--- src/rtl/seq_detect_param_if.sv ---
// Bundles the serial data, configuration and status signals of seq_detect_param.
// The master drives stimulus and configuration; the slave (the detector) drives status.
interface seq_detect_param_if #(
    parameter int PAT_W = 8,
    parameter int LEN_W = 4,
    parameter int CNT_W = 8
);
    logic             x;
    logic             x_valid;
    logic             cfg_load;
    logic [PAT_W-1:0] pat;
    logic [LEN_W-1:0] pat_len;
    logic             overlap;
    logic             detect;
    logic             armed;
    logic             cfg_err;
    logic [CNT_W-1:0] match_cnt;

    modport master (
        output x, x_valid, cfg_load, pat, pat_len, overlap,
        input  detect, armed, cfg_err, match_cnt
    );

    modport slave (
        input  x, x_valid, cfg_load, pat, pat_len, overlap,
        output detect, armed, cfg_err, match_cnt
    );
endinterface

--- src/rtl/seq_detect_param.sv ---
// Serial pattern detector with a runtime-loaded pattern, length and overlap mode.
// Define SEQDET_MATCH_CNT_EN to build the saturating match counter; otherwise match_cnt reads 0.
module seq_detect_param #(
    parameter int PAT_W = 8,
    parameter int LEN_W = 4,
    parameter int CNT_W = 8
) (
    input  logic              clk,
    input  logic              reset,
    seq_detect_param_if.slave bus
);
    typedef enum logic {IDLE, RUN} state_e;

    localparam logic [LEN_W-1:0] MIN_LEN = LEN_W'(2);
    localparam logic [LEN_W-1:0] MAX_LEN = LEN_W'(PAT_W);

    state_e           state_q, state_d;
    logic [PAT_W-1:0] hist_q, hist_d;
    logic [PAT_W-1:0] pat_q, pat_d;
    logic [LEN_W-1:0] fill_q, fill_d;
    logic [LEN_W-1:0] len_q, len_d;
    logic             ovl_q, ovl_d;
    logic             detect_q, detect_d;
    logic             err_q, err_d;

    logic [PAT_W-1:0] hist_next;
    logic [PAT_W-1:0] len_mask;
    logic [LEN_W-1:0] fill_next;
    logic             cfg_legal;
    logic             accept;
    logic             hit;

    assign cfg_legal = (bus.pat_len >= MIN_LEN) && (bus.pat_len <= MAX_LEN);
    // A load in the same cycle wins over data, so that bit is never accepted.
    assign accept    = (state_q == RUN) && bus.x_valid && !bus.cfg_load;
    assign hist_next = {hist_q[PAT_W-2:0], bus.x};
    assign fill_next = (fill_q >= MAX_LEN) ? MAX_LEN : fill_q + LEN_W'(1);
    assign len_mask  = ~({PAT_W{1'b1}} << len_q);
    assign hit       = (fill_next >= len_q) && ((hist_next & len_mask) == (pat_q & len_mask));

    always_ff @(posedge clk) begin
        if (!reset) begin
            state_q  <= IDLE;
            hist_q   <= '0;
            pat_q    <= '0;
            fill_q   <= '0;
            len_q    <= '0;
            ovl_q    <= 1'b0;
            detect_q <= 1'b0;
            err_q    <= 1'b0;
        end else begin
            state_q  <= state_d;
            hist_q   <= hist_d;
            pat_q    <= pat_d;
            fill_q   <= fill_d;
            len_q    <= len_d;
            ovl_q    <= ovl_d;
            detect_q <= detect_d;
            err_q    <= err_d;
        end
    end

    always_comb begin
        state_d  = state_q;
        hist_d   = hist_q;
        pat_d    = pat_q;
        fill_d   = fill_q;
        len_d    = len_q;
        ovl_d    = ovl_q;
        detect_d = 1'b0;
        err_d    = err_q;
        if (bus.cfg_load) begin
            if (cfg_legal) begin
                state_d = RUN;
                hist_d  = '0;
                fill_d  = '0;
                pat_d   = bus.pat;
                len_d   = bus.pat_len;
                ovl_d   = bus.overlap;
                err_d   = 1'b0;
            end else begin
                // Keep the old configuration so a later legal load is the only way back.
                state_d = IDLE;
                err_d   = 1'b1;
            end
        end else if (accept) begin
            hist_d   = hist_next;
            fill_d   = (hit && !ovl_q) ? '0 : fill_next;
            detect_d = hit;
        end
    end

    always_comb begin
        bus.detect  = detect_q;
        bus.armed   = (state_q == RUN);
        bus.cfg_err = err_q;
    end

`ifdef SEQDET_MATCH_CNT_EN
    logic [CNT_W-1:0] cnt_q, cnt_d;

    always_comb begin
        cnt_d = cnt_q;
        if (bus.cfg_load && cfg_legal) begin
            cnt_d = '0;
        end else if (accept && hit && (cnt_q != {CNT_W{1'b1}})) begin
            cnt_d = cnt_q + CNT_W'(1);
        end
    end

    always_ff @(posedge clk) begin
        if (!reset) begin
            cnt_q <= '0;
        end else begin
            cnt_q <= cnt_d;
        end
    end

    assign bus.match_cnt = cnt_q;
`else
    assign bus.match_cnt = '0;
`endif
endmodule
--- src/flat_wrapper.sv ---
// flat-port wrapper written by rule: the top's interface ports become plain ports
module seq_detect_param_flat 
#(
    parameter int PAT_W = 8,
    parameter int LEN_W = 4,
    parameter int CNT_W = 8
)
  (clk, reset, bus_x, bus_x_valid, bus_cfg_load, bus_pat, bus_pat_len, bus_overlap, bus_detect, bus_armed, bus_cfg_err, bus_match_cnt);
  seq_detect_param_if #(.PAT_W(PAT_W), .LEN_W(LEN_W), .CNT_W(CNT_W)) bus_i ();
  input  logic clk;
  input  logic reset;
  input wire logic [$bits(bus_i.x)-1:0] bus_x;
  input wire logic [$bits(bus_i.x_valid)-1:0] bus_x_valid;
  input wire logic [$bits(bus_i.cfg_load)-1:0] bus_cfg_load;
  input wire logic [$bits(bus_i.pat)-1:0] bus_pat;
  input wire logic [$bits(bus_i.pat_len)-1:0] bus_pat_len;
  input wire logic [$bits(bus_i.overlap)-1:0] bus_overlap;
  output wire logic [$bits(bus_i.detect)-1:0] bus_detect;
  output wire logic [$bits(bus_i.armed)-1:0] bus_armed;
  output wire logic [$bits(bus_i.cfg_err)-1:0] bus_cfg_err;
  output wire logic [$bits(bus_i.match_cnt)-1:0] bus_match_cnt;
  assign bus_i.x = bus_x;
  assign bus_i.x_valid = bus_x_valid;
  assign bus_i.cfg_load = bus_cfg_load;
  assign bus_i.pat = bus_pat;
  assign bus_i.pat_len = bus_pat_len;
  assign bus_i.overlap = bus_overlap;
  assign bus_detect = bus_i.detect;
  assign bus_armed = bus_i.armed;
  assign bus_cfg_err = bus_i.cfg_err;
  assign bus_match_cnt = bus_i.match_cnt;
  seq_detect_param #(.PAT_W(PAT_W), .LEN_W(LEN_W), .CNT_W(CNT_W)) u_core (.clk(clk), .reset(reset), .bus(bus_i));
endmodule
--- config.mk ---
export PLATFORM = ihp-sg13g2
export DESIGN_NAME = seq_detect_param_flat
export DESIGN_NICKNAME = d
export VERILOG_FILES = /design/src/rtl/seq_detect_param_if.sv /design/src/rtl/seq_detect_param.sv /design/src/flat_wrapper.sv
export SDC_FILE = /design/constraint.sdc
export NUM_CORES = 1
export LEC_CHECK = 0
export BUFFER_PORTS_ARGS = -buffer_cell sg13g2_buf_2
export CORE_MARGIN = 24
export CORE_UTILIZATION = 56
export DETAILED_ROUTE_END_ITERATION = 8
export PLACE_DENSITY = 0.82
export REMOVE_ABC_BUFFERS = 1
export SYNTH_ARGS = -nofsm -noshare
export SYNTH_HDL_FRONTEND = slang
export SYNTH_SLANG_ARGS = --single-unit
--- constraint.sdc ---
create_clock -name clk -period 1.35 [get_ports clk]
set_input_delay 0.27 -clock clk [delete_from_list [all_inputs] [get_ports clk]]
set_output_delay 0.27 -clock clk [all_outputs]
set_load 0.01 [all_outputs]
==> metrics, run 1 <==
status=complete, no violations; Initial Util=0.587; cell chosen for the clock root=buf_4; Rel. slew slack=0.878; Worst Hold Class=input pin to flop; CTS sink cnt=27; Syn Inst Count=188; syn_area_per_cell=15.1 um2; WP data required=1420 ps; Worst-path clk slew=50 ps; vias per inst=5.27; Storage cell area=0.00132 mm2; DRC=0; initial antenna violation count=0; gp weighted congestion=0.502; Worst-Skew Late Latency=200 ps; Worst Hold Path Cells=3; final setup violation count=0; routed via count=1308; Worst VDD drop=4410 uV; number of routed nets with antenna violations=0; Final Hold Viols=0; vias in the first global route=1379; Post-Syn Area=0.00284 mm2; dpl cells=241; Final Power=1590 uW; FF-to-FF path depth=6; Worst Setup End Kind=flop; Seq/Total Area, Yosys=0.466; GRT overflow=0; CTS Buffer Depth=2; dominant synthesized flop cell=dfrbpq_1; final slew viol count=0; CORE AREA=0.00483 mm2; # Taps=0; final cell count without fillers=248; n_diodes=0; f_max=834 MHz; post-synth cell types=30; Multi-input gate area=0.00131 mm2; IO Pins=29; kind of critical path=flop to flop; Synth area leaders=dfrbpq_1, a21oi_1, o21ai_1; first-pass GRT wire length=8080 um; WP data arrival=1270 ps; H-tree Lvls=2; number of nets in the layout=267; Synth top area share=0.466; final clock skew=4.59 ps; max_cap viols=0; PortBufs=20; Wirelength per Cell=20.1 um; Die Footprint=0.0142 mm2; Area Growth Syn to Fin=18.1%; die width=119 um; CTS Buf Count=5; first drt pass iteration count=4; max-fanout violation count=0; yosys warns=1; post-synth top area cell=dfrbpq_1; leakage power=0.106 uW; DP HPWL=4030 um; fraction of layout cells with a size suffix above 1=0.133; crit share post-route=0.889; most frequent cell after synthesis=dfrbpq_1; Final min period=1200 ps; largest net degree at the start of global routing=9; Slew @ Worst Pin=305 ps; CP Max Fanout=8; Filler cells=240; GRT Total Usage=0.0514; Min Hold Slack=233 ps; Die Y-Extent=119 um; synth cell count leaders=dfrbpq_1, a21oi_1, o21ai_1; 1st-iter DRT viols=68; Core Rows=18; PD cells=474 mW/mm2; FF+latch count, synth=27; RSZ-0062 raised after global routing=no; startpoint types=flop; CTS tree=done; final wirelength=4980 um
## sequential cells by signal (all words and copies together) (netlist names)
register and cells:
u_core.bus.armed 1, u_core.fill_q 4, u_core.hist_q 7, u_core.ovl_q 1, u_core.bus.detect 1, u_core.pat_q 8
u_core.bus.cfg_err 1, u_core.len_q 4
## through the flow
| step | area [um2] | setup WS (ps) | TNS (ps) | utilization |
|---|---|---|---|---|
| after floorplan | 2940 | -181 | -719 | - |
| after global placement | 3270 | 50.2 | 0 | 0.676 |
| after detailed placement | 3270 | 16.2 | 0 | 0.676 |
| after CTS | 3340 | 150 | 0 | 0.692 |
| after global routing | 3350 | 4.12 | 0 | 0.693 |
| final | 3350 | 150 | 0 | 0.693 |
## cells by family after synthesis
group | synth area share
muxes | 0.0262
AOI/OAI and AO/OA | 0.171
buffers and inverters | 0.0659
xor gates and xnor gates | 0.0409
other | 0.00512
and+or+nand+nor | 0.224
DFF | 0.466
## power breakdown
group	switching (uW)	total, uW	internal (uW)
Clock	164	303	139
Combinational	89.7	160	70.7
Sequential	14.4	1120	1110
Total	268	1590	1320
## what timing repair did
item | 4_1_cts | 5_1_grt
hold buffers | 0 | 0
resized for setup | 0 | 0
setup buffers | 0 | 1
endpoints found under the setup margin | 0 | 1
## layout make-up
type                    count  area share
repair buffers             38      0.0996
inverters                   9      0.0146
clock buffers               5      0.0217
tie cells                  35      0.0758
clock inverters             1     0.00162
flip-flops and latches     27       0.395
multi-input cells         133       0.392
## path summary, 6_finish.rpt
check,from,endpoint,slack [ps]
setup / recovery,u_core.len_q[1],u_core.fill_q[3],150
hold / removal,reset,u_core.bus.armed,230
setup reg to reg,u_core.len_q[1],u_core.fill_q[3],150
hold reg to reg,u_core.bus.cfg_err,u_core.bus.cfg_err,310
## metal layers
metal / wire (um) / global-route usage / vias to the layer above
Metal1: - / - / 743
Metal2: 2790 / 0.128 / 557
Metal3: 2130 / 0.0826 / 8
Metal4: 59 / 0 / 0
Metal5: 0 / 0 / -
## worst max-delay path, cell delays in order, from the launching register on
cell	delay (ps)
dfrbpq_1	240
nor3_1	190
nand2b_1	100
a221oi_1	140
and2_1	140
and4_1	190
nor3_1	70
## placed cells by master (no fill, tap or decap), types with 4 or more instances in the layout
master	synthesis	final
o21ai_1	23	23
buf_1	15	14
nand2b_1	5	5
nor3_1	7	7
nand3_1	9	9
or2_1	4	4
inv_1	9	10
nor2_1	5	5
nand3b_1	7	7
buf_2	0	23
xnor2_1	4	4
buf_4	2	5
xor2_1	4	4
tiehi	1	27
a21oi_1	25	25
tielo	1	8
dfrbpq_1	27	27
nand2_1	19	19
Note: power is estimated with default switching activity, not from simulation.
==> inputs of run 2 (changes only) <==
--- a/config.mk
+++ b/config.mk
@@ -7,9 +7,9 @@
 export LEC_CHECK = 0
 export BUFFER_PORTS_ARGS = -buffer_cell sg13g2_buf_2
 export CORE_MARGIN = 24
-export CORE_UTILIZATION = 56
+export CORE_UTILIZATION = 53
 export DETAILED_ROUTE_END_ITERATION = 8
-export PLACE_DENSITY = 0.82
+export PLACE_DENSITY = 0.78
 export REMOVE_ABC_BUFFERS = 1
 export SYNTH_ARGS = -nofsm -noshare
 export SYNTH_HDL_FRONTEND = slang
==> constraint.sdc (replaced) <==
create_clock -name clk -period 1.35 [get_ports clk]
set_input_delay 0.27 -clock clk [delete_from_list [all_inputs] [get_ports clk]]
set_output_delay 0.27 -clock clk [all_outputs]
set_load 0.1 [all_outputs]
==> metrics, run 2 (synthesis gave the netlist of run 1 again) <==
DRC=0 (unchanged); CP Cell Sequence=buf_2 -> nor2_2 -> mux2_2 -> o21ai_1 -> buf_1 -> mux2_1 -> a21oi_1 -> nor3_1 (was nor3_1 -> nand2b_1 -> a221oi_1 -> and2_1 -> and4_1 -> nor3_1); n_diodes=0 (unchanged); number of nets in the layout=268 (was 267); CTS sink cnt=27 (unchanged); IO Pins=29 (unchanged); most frequent cells in the layout=dfrbpq_1, tiehi, a21oi_1 (unchanged); Most flops, register=u_core.pat_q (unchanged); Final min period=1210 ps (was 1200 ps); vias per inst=5.88 (was 5.27); Final Hold Viols=0 (unchanged); switching pwr=320 uW (was 268 uW); Die Y-Extent=121 um (was 119 um); leakage power=0.116 uW (was 0.106 uW); Placement Setup Slack=-36.3 ps (was 16.2 ps); RSZ-0062 raised after global routing=no (unchanged); CP Buf/Inv Count=2 (was 0); final clock skew=5.53 ps (was 4.59 ps); dpl cells=243 (was 241); Die Footprint=0.0147 mm2 (was 0.0142 mm2); CTS Buffer Depth=2 (unchanged); fraction of layout cells with a size suffix above 1=0.124 (was 0.133); WP data required=1420 ps (about the same); vias in the first global route=1420 (was 1379); clock network fraction of total power=0.183 (was 0.191); Internal Power=1320 uW (about the same); Worst-path clk slew=50 ps (about the same); TNS Setup=0 ps (unchanged); final setup violation count=0 (unchanged); max reg flops=8 (unchanged); Worst VDD drop=7140 uV (was 4410 uV); max-fanout violation count=0 (unchanged); f_max=825 MHz (was 834 MHz); WP data arrival=1280 ps (was 1270 ps); H-tree Lvls=2 (unchanged); startpoint types=input pin (was flop); DP HPWL=4430 um (was 4030 um); gp weighted congestion=0.475 (was 0.502); GRT overflow=0 (unchanged); Initial Util=0.572 (was 0.587); CTS tree=done (unchanged); Resized cells post-CTS=0 (unchanged); cell chosen for the clock root=buf_4 (unchanged); die width=121 um (was 119 um); Seq pwr share=0.687 (was 0.708); PortBufs=20 (unchanged); Worst-Skew Late Latency=200 ps (about the same); routed via count=1465 (was 1308); first-pass GRT wire length=8930 um (was 8080 um); final setup margin=138 ps (was 150 ps); Area Growth Syn to Fin=17.7% (was 18.1%); 1st-iter DRT viols=100 (was 68); initial antenna violation count=0 (unchanged); CP Max Fanout=5 (was 8); Net Sw Frac=0.195 (was 0.169); Slew @ Worst Pin=284 ps (was 305 ps); Worst Hold Class=input pin to flop (unchanged); number of routed nets with antenna violations=0 (unchanged); # Taps=0 (unchanged); final wirelength=5580 um (was 4980 um); Slowest Stage Delay on Critical Path=210 ps (was 240 ps); Hold-fix buffers, CTS=0 (unchanged); Rel. slew slack=0.887 (was 0.878); Gate power share=0.129 (was 0.101); critical path's top delay family=multiplexers (was simple AND/OR/NAND/NOR gates); max_cap viols=0 (unchanged); CORE AREA=0.00496 mm2 (was 0.00483 mm2); Wirelength per Cell=22.4 um (was 20.1 um); GRT Total Usage=0.0557 (was 0.0514); Core Rows=18 (unchanged); biggest regs=u_core.pat_q: 8 flops, u_core.hist_q: 7 flops (unchanged); largest net degree at the start of global routing=9 (unchanged); setup bufs post-CTS=0 (unchanged); slowest CP cell=mux2_2 (was dfrbpq_1); final slew viol count=0 (unchanged); final cell count without fillers=249 (was 248); kind of critical path=input pin to flop (was flop to flop); Worst Setup End Kind=flop (unchanged); PD cells=490 mW/mm2 (was 474 mW/mm2); crit share post-route=0.897 (was 0.889); first drt pass iteration count=4 (unchanged); CTS Buf Count=5 (unchanged); status=complete, no violations (unchanged)
==> run 2: per-stage QoR <==
step | hold slack [ps] | util | power (uW) | area (um2)
floorplan | 285 | - | 1280 | 2940
global placement | 288 | 0.657 | 1340 | 3260
detailed placement | 294 | 0.657 | 1350 | 3260
CTS | 232 | 0.673 | 1640 | 3340
global route | 232 | 0.673 | 1700 | 3340
finish | 239 | 0.673 | 1640 | 3340
==> run 2: path summary, 6_finish.rpt <==
kind	startpoint	end	slack, ps	depth (start not counted)
setup / recovery	bus_pat_len[1]	u_core.fill_q[2]	140	8
hold / removal	bus_pat[2]	u_core.pat_q[2]	240	3
setup reg to reg	u_core.len_q[1]	u_core.fill_q[3]	160	6
hold reg to reg	u_core.bus.cfg_err	u_core.bus.cfg_err	300	2
==> run 2: worst register-to-register path, stage delays in order, from the launching register on <==
cell and delay [ps]:
dfrbpq_1 240, nor3_1 200, nand2b_1 90, a221oi_1 130, and2_1 130, and4_1 200
nor3_1 70
==> run 2: metal layers <==
layer | wire length, um | up-vias | part of all wire | track usage
Metal1 | - | 749 | - | -
Metal5 | 0 | - | 0 | 0
Metal4 | 504 | 0 | 0.090 | 0.00455
Metal3 | 2010 | 81 | 0.36 | 0.0697
Metal2 | 3070 | 635 | 0.55 | 0.160
==> run 2: final cells by class <==
class	count	area, um2
clock inverters	1	5.44
clock buffers	5	72.6
fillers	246	1620
multi-input cells	133	1310
flip-flops and latches	27	1320
tie cells	35	254
repair buffers	39	323
inverters	9	49.0
==> run 2: power groups by stage <==
| stage | sequential [uW] | combinational [uW] | clock (uW) |
|---|---|---|---|
| 3_5_place_dp | 1140 | 206 | 0 |
| 6_report | 1120 | 212 | 300 |
| 4_1_cts | 1120 | 208 | 313 |
| 2_1_floorplan | 1150 | 135 | 0 |
| 5_1_grt | 1130 | 232 | 339 |
| 3_3_place_gp | 1140 | 201 | 0 |
==> inputs of run 3 (changes only) <==
--- a/config.mk
+++ b/config.mk
@@ -5,12 +5,11 @@
 export SDC_FILE = /design/constraint.sdc
 export NUM_CORES = 1
 export LEC_CHECK = 0
-export BUFFER_PORTS_ARGS = -buffer_cell sg13g2_buf_2
+export BUFFER_PORTS_ARGS = -buffer_cell sg13g2_buf_1
 export CORE_MARGIN = 24
 export CORE_UTILIZATION = 53
 export DETAILED_ROUTE_END_ITERATION = 8
 export PLACE_DENSITY = 0.78
-export REMOVE_ABC_BUFFERS = 1
 export SYNTH_ARGS = -nofsm -noshare
 export SYNTH_HDL_FRONTEND = slang
 export SYNTH_SLANG_ARGS = --single-unit
==> metrics, run 3 (synthesis gave the netlist of run 1 again) <==
Slew @ Worst Pin=423 ps (was 284 ps); IO Pins=29 (unchanged); Die Footprint=0.0147 mm2 (unchanged); Worst-Skew Late Latency=200 ps (about the same); vias per inst=5.49 (was 5.88); Wirelength per Cell=20.9 um (was 22.4 um); final slew viol count=0 (unchanged); max-fanout violation count=0 (unchanged); max_cap viols=0 (unchanged); Initial Util=0.572 (unchanged); max reg flops=8 (unchanged); GRT overflow=0 (unchanged); Placed Area=0.00323 mm2 (was 0.00326 mm2); 1st-iter DRT viols=120 (was 100); switching pwr=329 uW (was 320 uW); Final min period=1210 ps (about the same); DP HPWL=4330 um (was 4430 um); n_diodes=0 (unchanged); first drt pass iteration count=4 (unchanged); number of routed nets with antenna violations=0 (unchanged); Area Growth Syn to Fin=17.3% (was 17.7%); PortBufs=20 (unchanged); Critical Path Start=u_core.len_q[1] (was bus_pat_len[1]); Core Rows=18 (unchanged); kind of critical path=flop to flop (was input pin to flop); final setup violation count=0 (unchanged); Hold Startpoint=bus_overlap (was bus_pat[2]); Gate power share=0.124 (was 0.129); gp weighted congestion=0.499 (was 0.475); fin area=0.00333 mm2 (was 0.00334 mm2); # Taps=0 (unchanged); Internal Power=1330 uW (was 1320 uW); reg2reg start=u_core.len_q[1] (unchanged); CTS Buf Count=5 (unchanged); clock network fraction of total power=0.198 (was 0.183); PD cells=498 mW/mm2 (was 490 mW/mm2); Seq pwr share=0.678 (was 0.687); final clock skew=7.62 ps (was 5.53 ps); first-pass GRT wire length=8780 um (was 8930 um); number of nets in the layout=266 (was 268); WP data required=1430 ps (was 1420 ps); vias in the first global route=1410 (was 1420); f_max=825 MHz (about the same); CTS sink cnt=27 (unchanged); DRC=0 (unchanged); Final Hold Viols=0 (unchanged); Final Power=1660 uW (was 1640 uW); largest net degree at the start of global routing=9 (unchanged); GRT Total Usage=0.0542 (was 0.0557); Min Hold Slack=232 ps (was 239 ps); Die Y-Extent=121 um (unchanged); CORE AREA=0.00496 mm2 (unchanged); die width=121 um (unchanged); TNS Setup=0 ps (unchanged); cell chosen for the clock root=buf_4 (unchanged); leakage power=0.112 uW (was 0.116 uW); WP data arrival=1290 ps (was 1280 ps); Net Sw Frac=0.198 (was 0.195); commonest non-fill, non-tap cell in the layout=buf_1; crit share post-route=0.898 (was 0.897); flop-to-flop setup slack=140 ps (was 160 ps); Worst Setup End Kind=flop (unchanged); most frequent cells in the layout=buf_1, tiehi, dfrbpq_1 (was dfrbpq_1, tiehi, a21oi_1); status=complete, no violations (unchanged); Worst-path clk slew=50 ps (about the same); biggest regs=u_core.pat_q: 8 flops, u_core.hist_q: 7 flops (unchanged); final wirelength=5210 um (was 5580 um); initial antenna violation count=0 (unchanged); final setup margin=137 ps (was 138 ps); Placement Setup Slack=-16.5 ps (was -36.3 ps); fraction of layout cells with a size suffix above 1=0.0522 (was 0.124); startpoint types=flop (was input pin); Worst Hold Class=input pin to flop (unchanged); CTS tree=done (unchanged); Worst VDD drop=4370 uV (was 7140 uV); H-tree Lvls=2 (unchanged); setup bufs post-CTS=0 (unchanged); CTS Buffer Depth=2 (unchanged); CP Max Fanout=7 (was 5); RSZ-0062 raised after global routing=no (unchanged); Rel. slew slack=0.831 (was 0.887); Most flops, register=u_core.pat_q (unchanged); routed via count=1366 (was 1465)
run 3: cell count changes in the layout (fill, tap and decap cells not counted):
cell      change
dfrbpq_2      +1
nor3_1        -1
dfrbpq_1      -1
buf_1        +20
nor3_2        +1
buf_8         +1
buf_2        -21
run 3: per-stage QoR:
| step | instances | utilization |
|---|---|---|
| CTS | 249 | 0.669 |
| detailed placement | 241 | 0.650 |
| floorplan | 221 | - |
| finish | 249 | 0.670 |
| global route | 249 | 0.670 |
| global placement | 241 | 0.650 |
run 3: final timing paths:
check | end | depth (start not counted)
min | u_core.ovl_q | 3
min reg2reg | u_core.bus.cfg_err | 2
max | u_core.fill_q[0] | 6
max reg2reg | u_core.fill_q[0] | 6
run 3: what timing repair did:
action,CTS,global route
resized for setup,0,1
setup endpoints to repair,0,4
hold buffers,0,0
run 3: worst max-delay path, cell delays in order, from the launching register on:
cell	delay, ps
dfrbpq_1	240
buf_1	120
or3_1	160
a221oi_1	170
and2_1	140
and4_1	190
nor3_1	70
run 3: power by group through the flow:
stage / clock (uW) / combinational [uW] / sequential [uW]
CTS: 341 / 203 / 1120
finish: 328 / 206 / 1120
floorplan: 0 / 148 / 1150
global placement: 0 / 197 / 1140
detailed placement: 0 / 202 / 1140
global route: 368 / 228 / 1130
run 3: metal layers:
layer	wire (um)	vias up	share of wire	global-route usage
Metal3	2100	30	0.40	0.0794
Metal4	178	0	0.034	0.00292
Metal1	-	746	-	-
Metal2	2930	590	0.56	0.143
Metal5	0	-	0	0
run 3: cell type report:
type                       count  area [um2]
tie                           35         254
clock inverter                 1        5.44
multi-input combinational    133        1320
inverter                       9        49.0
timing repair buffer          37         287
clock buffer                   7        87.1
fill                         269        1640
sequential                    27        1320
